`config.mk`:
```
export PLATFORM = ihp-sg13g2
export DESIGN_NAME = conv_result_writer
export DESIGN_NICKNAME = d
export VERILOG_FILES = /design/src/rtl/conv_result_writer.sv
export SDC_FILE = /design/constraint.sdc
export NUM_CORES = 1
export LEC_CHECK = 0
export BUFFER_PORTS_ARGS = -buffer_cell sg13g2_buf_2
export CORE_AREA = 18 18 330 333
export CTS_BUF_LIST = sg13g2_buf_4 sg13g2_buf_8 sg13g2_buf_16
export DETAILED_ROUTE_END_ITERATION = 6
export DIE_AREA = 0 0 348 351
export GPL_TIMING_DRIVEN = 0
export PLACE_DENSITY = 0.9
export SKIP_CTS_REPAIR_TIMING = 1
export SLEW_MARGIN = 10
export SYNTH_ARGS = -nofsm -noshare
export SYNTH_HDL_FRONTEND = slang
export SYNTH_SLANG_ARGS = --single-unit
```
`constraint.sdc`:
```
create_clock -name i_clk -period 3.58 [get_ports i_clk]
set_input_delay 0.358 -clock i_clk [delete_from_list [all_inputs] [get_ports i_clk]]
set_output_delay 0.358 -clock i_clk [all_outputs]
set_load 0.01 [all_outputs]
```
`src/rtl/conv_result_writer.sv`:
```
// Captures parallel conv result vectors, queues them and writes them to BRAM one word per cycle
// at channel-major addresses. Optional ReLU on the written data: define RESULT_WRITER_RELU_EN.
module conv_result_writer #(
    parameter int NUM_PE     = 4,
    parameter int OUT_FM_CH  = 2,
    parameter int DW         = 16,
    parameter int OUT_PIXELS = 16,
    parameter int FIFO_DEPTH = 4,
    parameter int ADDR_W     = 10
) (
    input  logic                             i_clk,
    input  logic                             i_rst,
    input  logic                             i_go,
    input  logic                             i_en,
    input  logic [DW*NUM_PE*OUT_FM_CH-1:0]   i_conv_result,
    output logic                             o_bram_we,
    output logic [ADDR_W-1:0]                o_bram_addr,
    output logic [DW-1:0]                    o_bram_data,
    output logic                             o_busy,
    output logic                             o_done,
    output logic                             o_ovf
);

    localparam int NW   = NUM_PE * OUT_FM_CH;
    localparam int VW   = DW * NW;
    localparam int PW   = (NUM_PE > 1) ? $clog2(NUM_PE) : 1;
    localparam int CW   = (OUT_FM_CH > 1) ? $clog2(OUT_FM_CH) : 1;
    localparam int WW   = (NW > 1) ? $clog2(NW) : 1;
    localparam int FW   = $clog2(FIFO_DEPTH);
    localparam int CNTW = $clog2(FIFO_DEPTH + 1);

    localparam logic [PW-1:0]     P_LAST    = PW'(NUM_PE - 1);
    localparam logic [WW-1:0]     W_LAST    = WW'(NW - 1);
    localparam logic [ADDR_W-1:0] PIX_STEP  = ADDR_W'(NUM_PE);
    localparam logic [ADDR_W-1:0] PIX_END   = ADDR_W'(OUT_PIXELS);
    localparam logic [ADDR_W-1:0] CH_STRIDE = ADDR_W'(OUT_PIXELS);
    localparam logic [CNTW-1:0]   CNT_FULL  = CNTW'(FIFO_DEPTH);

    typedef enum logic [1:0] {IDLE, RUN, DONE} state_t;

    state_t state, state_next;
    logic   run;

    logic [VW-1:0]     mem [FIFO_DEPTH];
    logic [FW-1:0]     wr_ptr, rd_ptr;
    logic [CNTW-1:0]   count;
    logic              cur_vld;
    logic [VW-1:0]     cur_vec;
    logic [WW-1:0]     widx;
    logic [PW-1:0]     p_cnt;
    logic [CW-1:0]     ch_cnt;
    logic [ADDR_W-1:0] pix_base;
    logic              ovf_q, done_q;

    // i_go restarts the pass in the same cycle, so counters are viewed through it
    logic              cv_e;
    logic [CNTW-1:0]   cnt_e;
    logic [FW-1:0]     wp_e, rp_e;
    logic [WW-1:0]     widx_e;
    logic [PW-1:0]     p_e;
    logic [CW-1:0]     ch_e;
    logic [ADDR_W-1:0] pb_e;
    logic [VW-1:0]     src;
    logic [DW-1:0]     src_words [NW];
    logic [DW-1:0]     word;
    logic [ADDR_W-1:0] addr;
    logic              issue, last_w, last, fin, fifo_pop, in_cur, in_next, push, drop;

    function automatic logic [DW-1:0] relu(input logic signed [DW-1:0] w);
`ifdef RESULT_WRITER_RELU_EN
        return (w < 0) ? '0 : w;
`else
        return w;
`endif
    endfunction

    always_ff @(posedge i_clk or negedge i_rst) begin
        if (!i_rst) state <= IDLE;
        else        state <= state_next;
    end

    always_comb begin
        state_next = state;
        if (i_go) state_next = RUN;
        if (fin)  state_next = DONE;
    end

    always_comb begin
        run = (state == RUN) | i_go;
    end

    always_comb begin
        cv_e   = cur_vld & ~i_go;
        cnt_e  = i_go ? '0 : count;
        wp_e   = i_go ? '0 : wr_ptr;
        rp_e   = i_go ? '0 : rd_ptr;
        widx_e = i_go ? '0 : widx;
        p_e    = i_go ? '0 : p_cnt;
        ch_e   = i_go ? '0 : ch_cnt;
        pb_e   = i_go ? '0 : pix_base;

        // An idle writer takes the incoming vector straight to the output register
        src = cv_e ? cur_vec : i_conv_result;
        for (int i = 0; i < NW; i++) src_words[i] = src[i*DW +: DW];
        word = src_words[widx_e];
        addr = CH_STRIDE * ADDR_W'(ch_e) + pb_e + ADDR_W'(p_e);

        issue    = run & (cv_e | i_en);
        last_w   = (widx_e == W_LAST);
        last     = issue & last_w;
        fin      = last & ((pb_e + PIX_STEP) == PIX_END);
        fifo_pop = last & (cnt_e != '0);
        in_cur   = run & i_en & ~cv_e;
        in_next  = run & i_en & cv_e & last & (cnt_e == '0);
        push     = run & i_en & cv_e & ~in_next & ((cnt_e != CNT_FULL) | fifo_pop);
        drop     = i_en & ~(in_cur | in_next | push);
    end

    // Output register stage and control state
    always_ff @(posedge i_clk or negedge i_rst) begin
        if (!i_rst) begin
            o_bram_we   <= 1'b0;
            o_bram_addr <= '0;
            o_bram_data <= '0;
            ovf_q       <= 1'b0;
            done_q      <= 1'b0;
            wr_ptr      <= '0;
            rd_ptr      <= '0;
            count       <= '0;
            cur_vld     <= 1'b0;
            widx        <= '0;
            p_cnt       <= '0;
            ch_cnt      <= '0;
            pix_base    <= '0;
        end else begin
            o_bram_we <= issue;
            if (issue) begin
                o_bram_addr <= addr;
                o_bram_data <= relu(word);
            end
            ovf_q  <= (ovf_q & ~i_go) | drop;
            done_q <= (state == DONE) & ~i_go;
            if (fin) begin
                wr_ptr   <= '0;
                rd_ptr   <= '0;
                count    <= '0;
                cur_vld  <= 1'b0;
                widx     <= '0;
                p_cnt    <= '0;
                ch_cnt   <= '0;
                pix_base <= pb_e + PIX_STEP;
            end else begin
                wr_ptr <= wp_e + FW'(push);
                rd_ptr <= rp_e + FW'(fifo_pop);
                count  <= cnt_e + CNTW'(push) - CNTW'(fifo_pop);
                if (issue && last_w) begin
                    widx     <= '0;
                    p_cnt    <= '0;
                    ch_cnt   <= '0;
                    pix_base <= pb_e + PIX_STEP;
                    cur_vld  <= fifo_pop | in_next;
                end else if (issue) begin
                    widx     <= widx_e + WW'(1);
                    pix_base <= pb_e;
                    cur_vld  <= 1'b1;
                    if (p_e == P_LAST) begin
                        p_cnt  <= '0;
                        ch_cnt <= ch_e + CW'(1);
                    end else begin
                        p_cnt  <= p_e + PW'(1);
                        ch_cnt <= ch_e;
                    end
                end else begin
                    widx     <= widx_e;
                    p_cnt    <= p_e;
                    ch_cnt   <= ch_e;
                    pix_base <= pb_e;
                    cur_vld  <= cv_e;
                end
            end
        end
    end

    always_ff @(posedge i_clk) begin
        if (push) mem[wp_e] <= i_conv_result;
        if (fifo_pop)              cur_vec <= mem[rp_e];
        else if (in_cur | in_next) cur_vec <= i_conv_result;
    end

    assign o_busy = (count != '0) | o_bram_we;
    assign o_done = done_q;
    assign o_ovf  = ovf_q;

endmodule

```
# ---- After elaboration in Yosys (flattened, before gate mapping)
# Memories as Yosys holds them, arrays and structs flattened.
# Cells that the tools add are included.
dict set report totals {
  ff_bits 183
  latchBits 0
  ramBits 512
  romBits 0
  in_bits 132
  wordCells 103
  memories 1
}
dict set report op_classes {
  n_addsub 10
  multipliers 0
  div 0
  order_cmp 1
  eq_ne 6
  shifts 0
  muxes 36
  bitwise 28
  reduce_logical 6
}
# memory words width rd rd_clocked_by_memory_dff wr line
set mem_list {}
lappend mem_list {mem 4 128 1 0 1 44} ;# logic [VW-1:0] mem [FIFO_DEPTH];
# op count
set ops {}
lappend ops {{128-bit two-way mux} 3}
lappend ops {{16-bit binary-select mux with 3-bit select} 1}
lappend ops {{16-bit two-way mux} 2}
lappend ops {{10-bit two-way mux} 3}
lappend ops {{2-bit two-way mux} 11}
lappend ops {{3-bit two-way mux} 6}
lappend ops {{1-bit bitwise AND} 15}
lappend ops {{10-bit by 2-bit adder with 10-bit output} 1}
lappend ops {{10-bit by 3-bit adder with 10-bit output (second input constant)} 1}
lappend ops {{5-bit by 10-bit adder with 10-bit output} 1}
lappend ops {{10-bit by 5-bit equality test with 1-bit output (second input constant)} 1}
lappend ops {{1-bit two-way mux} 10}
lappend ops {{1-bit OR} 8}
lappend ops {{3-bit nonzero test} 2}
lappend ops {{2-bit by 1-bit adder with 2-bit output} 2}
lappend ops {{2-bit equality test (second input constant)} 2}
lappend ops {{4-bit greater-or-equal comparator (second input constant)} 1}
lappend ops {{1-bit inverter} 4}
lappend ops {{3-bit inverter with 4-bit output} 1}
lappend ops {{2-bit nonzero test} 2}
lappend ops {{3-bit by 1-bit adder with 3-bit output} 1}
lappend ops {{3-bit by 1-bit adder with 3-bit output (second input constant)} 1}
lappend ops {{3-bit equality test (second input constant)} 1}
lappend ops {{3-bit logical NOT} 1}
lappend ops {{6 further kinds} 6}

# ---- Logic depth before layout (Yosys ltp)
# Gate-level depths: netlist of run 1.
dict set report logic_depth {
  ltp_word 14
  mapped_depth 12
  ltp_nobuf 7
}

# ---- Worst setup path after synthesis of run 1
# OpenSTA, ideal clock, no wires.
dict set report synth_path {
  kind {input to register}
  startpoint {in i_go}
  endpoint {mem mem[3][48] (netlist name)}
  setup_time_ns 0.122
  t_arrival_ns 1.708
  setup_slack_ns 1.750
  cell_stages 12
  n_path_buf 7
  cell_sequence {buf_8 -> nand2b_2 -> buf_8 -> or4_1 -> buf_8 -> mux2_1 -> buf_8 -> and4_2 -> buf_8 -> buf_16 -> buf_16 -> mux2_1}
}
dict set report synth_between {
  elab_chain_cells 12
  word_cells_on_any_way 24
  cone_classes {eq/ne: 2; mux: 5; bitwise: 15; reduce/logical: 2}
}
# item line
set synth_rtl {}
lappend synth_rtl {{from (decl)} 13} ;# input logic i_go,
lappend synth_rtl {{1-bit inverter} 93} ;# cv_e = cur_vld & ~i_go;
lappend synth_rtl {{1-bit bitwise AND} 93}
lappend synth_rtl {{1-bit OR} 108} ;# issue = run & (cv_e | i_en);
lappend synth_rtl {{1-bit bitwise AND} 108}
lappend synth_rtl {{1-bit bitwise AND} 110} ;# last = issue & last_w;
lappend synth_rtl {{1-bit bitwise AND (2 in series)} 114} ;# in_next = run & i_en & cv_e & last & (cnt_e == '0);
lappend synth_rtl {{1-bit inverter} 115} ;# push = run & i_en & cv_e & ~in_next & ((cnt_e != CNT_FULL) | fifo_pop);
lappend synth_rtl {{1-bit bitwise AND (2 in series)} 115}
lappend synth_rtl {{1-bit two-way mux} 185} ;# if (push) mem[wp_e] <= i_conv_result;
lappend synth_rtl {{1-bit two-way mux (not written as such)} 185}
lappend synth_rtl {{to (decl)} 44}
# Several ways; a longest one is shown, not always the timed one.

# ---- Final worst setup path of run 1
dict set report layout_path {
  startpoint {reg state[0]}
  endpoint {mem mem[2][108] (netlist name)}
}
dict set report layout_between {
  elab_chain_cells 11
  word_cells_on_any_way 15
  cone_classes {eq/ne: 1; mux: 2; bitwise: 12}
}
# item line
set layout_rtl {}
lappend layout_rtl {{from (decl)} 41} ;# state_t state, state_next;
lappend layout_rtl {{from (signal assigned)} 79} ;# else state <= state_next;
lappend layout_rtl {{2-bit by 1-bit equality test with 1-bit output *} 89} ;# run = (state == RUN) | i_go;
lappend layout_rtl {{1-bit OR *} 89}
lappend layout_rtl {{1-bit bitwise AND (on tied branches)} {114, 115, 108}}
lappend layout_rtl {{1-bit bitwise AND (on tied branches)} {114, 115, 110}}
lappend layout_rtl {{1-bit bitwise AND (2 in series)} 114}
lappend layout_rtl {{1-bit inverter} 115}
lappend layout_rtl {{1-bit bitwise AND} 115}
lappend layout_rtl {{1-bit bitwise AND *} 115}
lappend layout_rtl {{1-bit two-way mux *} 185}
lappend layout_rtl {{1-bit two-way mux (not written as such) *} 185}
# Mark *: on every way between the ends. The rest lies on a longest branch, timed or not.

==> flow_summary.toml, run 1 <==
[status]
status = "finished with violations"
violations = "max-fanout violations"

[logic_synthesis]
avgSynthCellArea_um2 = 20.5
synth_top_area_cell = "dfrbpq_1"
yosysWarnings = 1
syn_inst = 3112
syn_area_um2 = 63700
ys_ff_latch = 695
netlist_top_cells_area = "dfrbpq_1 (53%), mux2_1 (20%), nand2_1 (4.8%)"
ys_dominant_reg_cell = "dfrbpq_1"
ys_seq_area_share_pct = 53.5
synth_top_area_share_pct = 53.5
synth.distinct_cells = 37

[clock_network]
clockBufferDepth = 3
htree_levels = 4
clkSlewWorstSetupHoldPaths_ns = 0.03
root_buffer = "buf_16"
clk_latency_ns = 0.36
cts_tree = "done"
clkSinkCount = 695
cts_buffers = 104

[worst_setup_path]
r2r-end = "mem[2][108]$_DFFE_PP_"
path_cells = "nand2b_1, buf_4, or4_1, buf_8, buf_1, mux2_1, buf_8, nand4_1, buf_8, buf_16, buf_1, buf_8, buf_1, mux2_1"
criticalPathCategory = "reg -> reg"
required_ns = 3.81
cpMostUsedCell = "buf_8"
critical-path-top-delay-family = "buffers and inverters"
cp.arrival_ns = 2.70
worst-r2r-cell-count = 14
cp-startpoint = "state[0]$_DFFE_PN0P_"
max_stage_delay_ns = 0.23
start_kind = "flop"
end_kind = "flop"
cp_slowest_cell = "or4_1"
crit_buf_inv = 9
cp_max_fo = 8
reg2reg_from = "state[0]$_DFFE_PN0P_"
rrSetupSlack_ns = 1.11

[sta]
maxSlewViolCount = 0
setup_viol_count_final = 0
finalCritPeriodShare_pct = 69.0
layout_min_cycle_time_ns = 2.47
rsz0062_at_grt = "no"
fin_skew_ns = 0.0206
finalHoldViolCount = 0
worst_slew_pin_slew_ns = 0.493
slew_headroom_pct = 80.3
fmax_ghz = 0.405
tns_ns = 0
drv_fanout = 1

[die]
rows = 83
n_tap_cell = 0
core-area_um2 = 97700
dieHeight_um = 351
io_pins = 162
die_x_um = 348
start_util_pct = 65.1
die_area_um2 = 122000

[global_route]
grt_overflow_total = 0
antenna_found_initial = 0
grt_max_degree = 17
grt_pass1_vias = 27318
grtUsageTotal_pct = 16.3
grt_pass1_wl_um = 224000

[route]
vias_per_cell = 6.68
metal4_length_um = 14800
wl_metal3_um = 68100
wl_metal2_um = 71400
wirelength_um = 155000
wl_per_cell_um = 37.6
drc = 0
first_pass_iters = 5
vias = 27519
ant_nets = 0
drt_iter0_markers = 2433

[worst_hold_path]
hold_depth = 3
hold_start = "i_en"
hp-class = "in -> reg"
hold_end = "o_ovf$_DFF_PN0_"

[final_layout]
mostFrequentLayoutCell = "dfrbpq_1"
area_delta_synth_final_pct = 18.4
instances_no_fill = 4122
register_area_um2 = 34000
diodes = 0
multiInputGateArea_um2 = 25000
fin_area_um2 = 75400
fillers = 3432
layout_common_cells = "dfrbpq_1 (695), mux2_1 (691), tiehi (640), buf_1 (494), nand2_1 (424)"
drive_above_1_share_pct = 6.89
final_nets = 4246

[place]
dp_cells = 4008
io_buffers = 31
dpl.hpwl_um = 115000
place_area_um2 = 70200
place_congestion = 0.544

[power_and_ir_drop]
total_leakage_power_nw = 2060
powerDensity_nw_per_um2 = 296
peakVddDrop_uv = 8030

[flow_run]
max-cap-violations = 0
==> cell type report <==
cell class,instances,share of cell area (%)
clock buffers,113,6.80
flip-flops and latches,695,45.2
inverters,8,0.0602
clock inverters,1,0.00722
tie cells,640,6.16
plain buffers,402,6.08
repair buffers,257,2.55
multi-input cells,2006,33.1
==> worst register-to-register path, delay by kind of cell, from the launching register on <==
family                 cells  stage delay [ns]
buffers and inverters      9             1.26
AND/OR/NAND/NOR            3             0.50
multiplexers               2             0.38
flip-flops                 1             0.21
==> report_power, final <==
| part | internal, mW | total, mW | switching (mW) |
|---|---|---|---|
| clock network | 4.58 | 6.93 | 2.35 |
| registers | 12.3 | 12.8 | 0.566 |
| logic | 1.25 | 2.54 | 1.30 |
==> sequential cells by signal (all words and copies together), names as in the netlist <==
signal	flops
widx	3
o_done	1
cur_vld	1
p_cnt	2
o_bram_addr	10
count	3
o_bram_data	16
ch_cnt	1
rd_ptr	2
o_bram_we	1
mem	512
wr_ptr	2
o_ovf	1
state	2
cur_vec	128
pix_base	10
==> worst max-delay path by stage <==
stage	end	slack (ns)	depth (start not counted)
after floorplan	mem[3][48]$_DFFE_PP_	1.75	12
after global placement	mem[3][111]$_DFFE_PP_	1.55	12
after detailed placement	mem[2][108]$_DFFE_PP_	0.89	15
after CTS	mem[2][108]$_DFFE_PP_	1.12	14
after global routing	mem[2][124]$_DFFE_PP_	1.06	14
final	mem[2][108]$_DFFE_PP_	1.11	14
==> per-layer routing <==
layer,global-route usage (%),share of wire (%)
Metal2,38.0,46
Metal5,0.0333,0.48
Metal3,25.9,44
Metal4,2.68,9.6
==> logic make-up (layout without fill, tap and decap cells) <==
group / Yosys count / in the layout / synth area share [%]
simple gates: 768 / 768 / 9.63
compound gates: 491 / 491 / 7.44
other cells: 1 / 640 / 0.0114
xor+xnor: 24 / 24 / 0.547
buf+inv: 410 / 781 / 7.27
flops: 695 / 695 / 53.5
mux: 723 / 723 / 21.6
==> cell usage after synthesis, drive strengths merged, types with 10 or more instances <==
| master | number |
|---|---|
| a21oi | 157 |
| a22oi | 146 |
| buf | 402 |
| dfrbpq | 695 |
| mux2 | 691 |
| mux4 | 32 |
| nand2 | 424 |
| nand2b | 23 |
| nand3 | 156 |
| nor2 | 81 |
| nor2b | 10 |
| nor3 | 44 |
| o21ai | 182 |
| xnor2 | 13 |
| xor2 | 11 |
==> stage by stage <==
step	utilization, %	setup WS [ns]	hold slack (ns)	total power [mW]
after floorplan	-	1.75	0.271	14.4
after global placement	70.2	1.55	0.272	15.1
after detailed placement	71.8	0.886	0.279	15.2
after CTS	77.1	1.12	0.206	22.1
after global routing	77.1	1.06	0.209	22.8
final	77.1	1.11	0.253	22.3
Power figures use the tool's default switching activity.
==> run 2: changes to the inputs <==
--- a/config.mk
+++ b/config.mk
@@ -6,12 +6,12 @@
 export NUM_CORES = 1
 export LEC_CHECK = 0
 export BUFFER_PORTS_ARGS = -buffer_cell sg13g2_buf_2
-export CORE_AREA = 18 18 330 333
+export CORE_AREA = 18 18 343 346
 export CTS_BUF_LIST = sg13g2_buf_4 sg13g2_buf_8 sg13g2_buf_16
 export DETAILED_ROUTE_END_ITERATION = 6
-export DIE_AREA = 0 0 348 351
+export DIE_AREA = 0 0 361 364
 export GPL_TIMING_DRIVEN = 0
-export PLACE_DENSITY = 0.9
+export PLACE_DENSITY = 0.84
 export SKIP_CTS_REPAIR_TIMING = 1
 export SLEW_MARGIN = 10
 export SYNTH_ARGS = -nofsm -noshare
==> constraint.sdc (replaced) <==
create_clock -name i_clk -period 2.32 [get_ports i_clk]
set_input_delay 0.232 -clock i_clk [delete_from_list [all_inputs] [get_ports i_clk]]
set_output_delay 0.232 -clock i_clk [all_outputs]
set_load 0.01 [all_outputs]
==> flow_summary.toml, run 2 (synthesis results as in run 1) <==
[clock_network]
clkSinkCount = 695
cts_tree = "done"
clkSlewWorstSetupHoldPaths_ns = 0.03
clk_latency_ns = 0.35
clockBufferDepth = 3
htree_levels = 4
root_buffer = "buf_16"
cts_buffers = 104

[worst_setup_path]
criticalPathCategory = "reg -> reg"
cp_slowest_cell = "buf_1"
start_kind = "flop"
cp_max_fo = 8
cpMostUsedCell = "buf_2"
end_kind = "flop"
crit_buf_inv = 8
path_cells = "nand2b_1, buf_4, or4_1, buf_8, buf_2, nor2_1, buf_2, buf_4, buf_1, buf_2, buf_1, a21oi_1, a22oi_1"
critical-path-top-delay-family = "buffers and inverters"
max_stage_delay_ns = 0.33
cp.arrival_ns = 2.46
required_ns = 2.53

[power_and_ir_drop]
totalPowerFinal_mw = 34.4
p_seq_share_pct = 57.5
p_int_mw = 27.9
p_comb_share_pct = 11.3
p_sw_mw = 6.47
swShare_pct = 18.8
clockPowerShare_pct = 31.2
peakVddDrop_uv = 13100
total_leakage_power_nw = 2480
powerDensity_nw_per_um2 = 456

[global_route]
metal2_usage_pct = 32.3
grt_max_degree = 17
grt-busiest-layer = "Metal2"
grt_overflow_total = 0
antenna_found_initial = 1
grt_pass1_vias = 26930
grtUsagemetal3_pct = 25.5
grt_pass1_wl_um = 218000
metal4_usage_pct = 1.73
grtUsageTotal_pct = 14.7

[sta]
hold_slack_ns = 0.152
worst_slew_pin_slew_ns = 0.506
fmax_ghz = 0.444
rsz0062_at_grt = "no"
setup_viol_count_final = 0
finalHoldViolCount = 0
maxSlewViolCount = 0
fin_skew_ns = 0.0116
drv_fanout = 1
layout_min_cycle_time_ns = 2.25
finalCritPeriodShare_pct = 97.1
slew_headroom_pct = 79.8
setup_ws_ns = 0.0676
tns_ns = 0

[route]
drt_iter0_markers = 2015
vias_per_cell = 6.42
wl_metal3_um = 72900
wl_per_cell_um = 36.8
drc = 0
vias = 26479
wl_metal2_um = 67300
first_pass_iters = 5
metal4_length_um = 10800
wirelength_um = 152000
ant_nets = 0

[die]
die_x_um = 361
dieHeight_um = 364
io_pins = 162
rows = 86
core-area_um2 = 105000
start_util_pct = 60.4
n_tap_cell = 0
die_area_um2 = 131000

[worst_hold_path]
hp-class = "in -> reg"

[final_layout]
top_register = "mem"
final_nets = 4246
top_regs = "mem (512), cur_vec (128), o_bram_data (16)"
mostFrequentLayoutCell = "dfrbpq_1"
drive_above_1_share_pct = 7.11
area_delta_synth_final_pct = 18.4
diodes = 0
layout_common_cells = "dfrbpq_1 (695), mux2_1 (691), tiehi (640), buf_1 (485), nand2_1 (424)"
largest_reg_flops = 512

[place]
dpl.hpwl_um = 116000
place_congestion = 0.603
preCtsSetupSlack_ns = -0.233
io_buffers = 31

[flow_run]
max-cap-violations = 0

[status]
status = "finished with violations"
violations = "max-fanout violations"
==> run 2: cell types whose count changed in the layout (fill, tap and decap cells not counted) <==
cell	change
buf_1	-9
buf_2	+8
buf_4	+1
==> run 2: layout make-up <==
cell class	instances	area (um^2)
repair buffers	257	1940
inverters	8	45.4
plain buffers	402	4580
tie cells	640	4640
flip-flops and latches	695	34000
clock inverters	1	5.44
clock buffers	113	5130
fillers	4299	30100
multi-input cells	2006	25000
==> run 2: worst reg2reg max path: stages, from the launching register on <==
cell and delay, ns:
dfrbpq_1 0.19, nand2b_1 0.10, buf_4 0.10, or4_1 0.23
buf_8 0.09, buf_2 0.12, nor2_1 0.10, buf_2 0.14
buf_4 0.13, buf_1 0.33, buf_2 0.20, buf_1 0.20
a21oi_1 0.08, a22oi_1 0.10
==> run 2: metrics by stage <==
stage / instances / utilization, % / instance area [um^2]
2_1_floorplan: 3751 / - / 68300
3_3_place_gp: 3782 / 65.0 / 68600
3_5_place_dp: 4007 / 66.6 / 70200
4_1_cts: 4121 / 71.4 / 75300
5_1_grt: 4122 / 71.5 / 75400
6_report: 4122 / 71.5 / 75400
==> run 2: worst paths after layout <==
check,startpoint,endpoint,slack [ns],depth (start not counted)
setup / recovery,state[1]$_DFFE_PN0P_,cur_vec[70]$_DFFE_PP_,0.07,13
hold / removal,i_en,o_ovf$_DFF_PN0_,0.15,3
setup reg to reg,state[1]$_DFFE_PN0P_,cur_vec[70]$_DFFE_PP_,0.07,13
hold reg to reg,o_bram_addr[3]$_DFFE_PN0P_,o_bram_addr[3]$_DFFE_PN0P_,0.28,2
max in group asynchronous,i_rst,o_bram_data[8]$_DFFE_PN0P_,1.44,4
min in group asynchronous,i_rst,o_done$_DFF_PN0_,0.23,2
==> run 2: layer usage <==
layer / up-vias / share of wire (%)
Metal1: 12822 / -
Metal2: 12384 / 44
Metal3: 1222 / 48
Metal4: 51 / 7.1
Metal5: - / 0.32
==> run 2: power groups by stage <==
stage	Sequential (mW)	Clock, mW	Combinational, mW
6_report	19.8	10.7	3.88
4_1_cts	19.7	10.7	3.77
5_1_grt	19.9	11.1	4.16
3_3_place_gp	19.8	0	3.50
3_5_place_dp	19.8	0	3.70
2_1_floorplan	19.5	0	2.74
==> run 3: changes to the inputs <==
--- a/config.mk
+++ b/config.mk
@@ -11,7 +11,7 @@
 export DETAILED_ROUTE_END_ITERATION = 6
 export DIE_AREA = 0 0 361 364
 export GPL_TIMING_DRIVEN = 0
-export PLACE_DENSITY = 0.84
+export PLACE_DENSITY_LB_ADDON = 0.3
 export SKIP_CTS_REPAIR_TIMING = 1
 export SLEW_MARGIN = 10
 export SYNTH_ARGS = -nofsm -noshare
==> flow_summary.toml, run 3 (synthesis results as in run 1) <==
[status]
status = "finished with violations"
violations = "max-fanout violations"

[die]
io_pins = 162
start_util_pct = 60.4
core-area_um2 = 105000
n_tap_cell = 0
die_area_um2 = 131000
dieHeight_um = 364
rows = 86
die_x_um = 361

[clock_network]
clockBufferDepth = 3
htree_levels = 4
clkSinkCount = 695
root_buffer = "buf_16"
cts_tree = "done"
clk_latency_ns = 0.35
clkSlewWorstSetupHoldPaths_ns = 0.02
cts_buffers = 104

[place]
place_area_um2 = 70200
io_buffers = 31
place_congestion = 0.567
dpl.hpwl_um = 116000
dp_cells = 4008
preCtsSetupSlack_ns = -0.232

[worst_setup_path]
criticalPathCategory = "reg -> reg"
cp.arrival_ns = 2.47
cp-startpoint = "state[1]$_DFFE_PN0P_"
max_stage_delay_ns = 0.23
r2r-end = "mem[2][123]$_DFFE_PP_"
reg2reg_from = "state[1]$_DFFE_PN0P_"
path_cells = "nand2b_1, buf_4, or4_1, buf_8, buf_2, mux2_1, buf_8, nand4_1, buf_8, buf_16, buf_2, buf_8, buf_2, mux2_1"
cp_max_fo = 8
critical-path-top-delay-family = "buffers and inverters"
worst-r2r-cell-count = 14
end_kind = "flop"
cp_slowest_cell = "or4_1"
crit_buf_inv = 9
rrSetupSlack_ns = 0.07
cpMostUsedCell = "buf_8"
start_kind = "flop"
required_ns = 2.54

[power_and_ir_drop]
swShare_pct = 18.7
totalPowerFinal_mw = 34.3
p_comb_share_pct = 11.2
total_leakage_power_nw = 2460
p_seq_share_pct = 57.6
clockPowerShare_pct = 31.2
peakVddDrop_uv = 14100
p_sw_mw = 6.42
p_int_mw = 27.9
powerDensity_nw_per_um2 = 455

[sta]
maxSlewViolCount = 0
setup_ws_ns = 0.0677
rsz0062_at_grt = "no"
layout_min_cycle_time_ns = 2.25
worst_slew_pin_slew_ns = 0.469
drv_fanout = 1
fmax_ghz = 0.444
setup_viol_count_final = 0
finalHoldViolCount = 0
hold_slack_ns = 0.163
fin_skew_ns = 0.0103
finalCritPeriodShare_pct = 97.1
slew_headroom_pct = 81.3

[final_layout]
mostFrequentLayoutCell = "dfrbpq_1"
layout_common_cells = "dfrbpq_1 (695), mux2_1 (691), tiehi (640), buf_1 (485), nand2_1 (424)"
top_regs = "mem (512), cur_vec (128), o_bram_data (16)"
diodes = 0
drive_above_1_share_pct = 7.11
largest_reg_flops = 512
fin_area_um2 = 75400
instances_no_fill = 4122
area_delta_synth_final_pct = 18.4
top_register = "mem"
fillers = 4423
final_nets = 4246

[route]
vias_per_cell = 6.29
metal4_length_um = 8300
vias = 25946
wl_metal2_um = 67100
wl_per_cell_um = 36.1
ant_nets = 0
wirelength_um = 149000
drt_iter0_markers = 1949
wl_metal3_um = 73100
drc = 0
first_pass_iters = 5

[worst_hold_path]
hold_start = "i_en"
hp-class = "in -> reg"
hold_depth = 3
hold_end = "o_ovf$_DFF_PN0_"

[global_route]
grt_max_degree = 17
grtUsageTotal_pct = 14.5
grt_overflow_total = 0
antenna_found_initial = 1
grt_pass1_wl_um = 214000
grt_pass1_vias = 26487

[flow_run]
max-cap-violations = 0
-- run 3: cell count changes in the layout (fill, tap and decap cells not counted) --
cell	delta
buf_4	-1
buf_2	+1
-- run 3: per-layer routing --
metal / up-vias / GRT usage, % / part of all wire (%)
Metal3: 1028 / 25.6 / 49
Metal4: 37 / 1.03 / 5.6
Metal5: - / 0.0746 / 0.33
Metal1: 12823 / - / -
Metal2: 12058 / 31.9 / 45
-- run 3: final cells by class --
type	count	area (um^2)	share of cell area, %
flip-flops and latches	695	34000	45.2
repair buffers	257	1940	2.57
clock inverters	1	5.44	0.00722
multi-input cells	2006	25000	33.1
plain buffers	402	4580	6.08
inverters	8	45.4	0.0602
clock buffers	113	5130	6.80
tie cells	640	4640	6.16
-- run 3: tightest hold or removal path: stages --
cell and delay [ns]:
buf_2 0.10, a21oi_1 0.10, nor2_1 0.04
-- run 3: through the flow --
stage / TNS, ns / utilization [%]
after floorplan: 0 / -
after global placement: 0 / 65.0
after detailed placement: -7.89 / 66.6
after CTS: -4.14 / 71.4
after global routing: 0 / 71.5
final: 0 / 71.5
-- run 3: how the worst max path moves through the flow --
stage / to / slack [ns] / cells after the start
finish: mem[2][123]$_DFFE_PP_ / 0.07 / 14
global route: mem[1][116]$_DFFE_PP_ / 0.02 / 14
detailed placement: mem[0][111]$_DFFE_PP_ / -0.23 / 15
CTS: mem[2][123]$_DFFE_PP_ / -0.14 / 14
global placement: cur_vec[13]$_DFFE_PP_ / 0.38 / 6
floorplan: mem[3][48]$_DFFE_PP_ / 0.62 / 12
-- run 3: power by group through the flow --
| stage | logic (mW) | registers (mW) | clock network (mW) |
|---|---|---|---|
| 2_1_floorplan | 2.74 | 19.5 | 0 |
| 3_3_place_gp | 3.52 | 19.8 | 0 |
| 3_5_place_dp | 3.70 | 19.8 | 0 |
| 4_1_cts | 3.75 | 19.7 | 10.7 |
| 5_1_grt | 4.14 | 19.9 | 11.1 |
| 6_report | 3.85 | 19.8 | 10.7 |
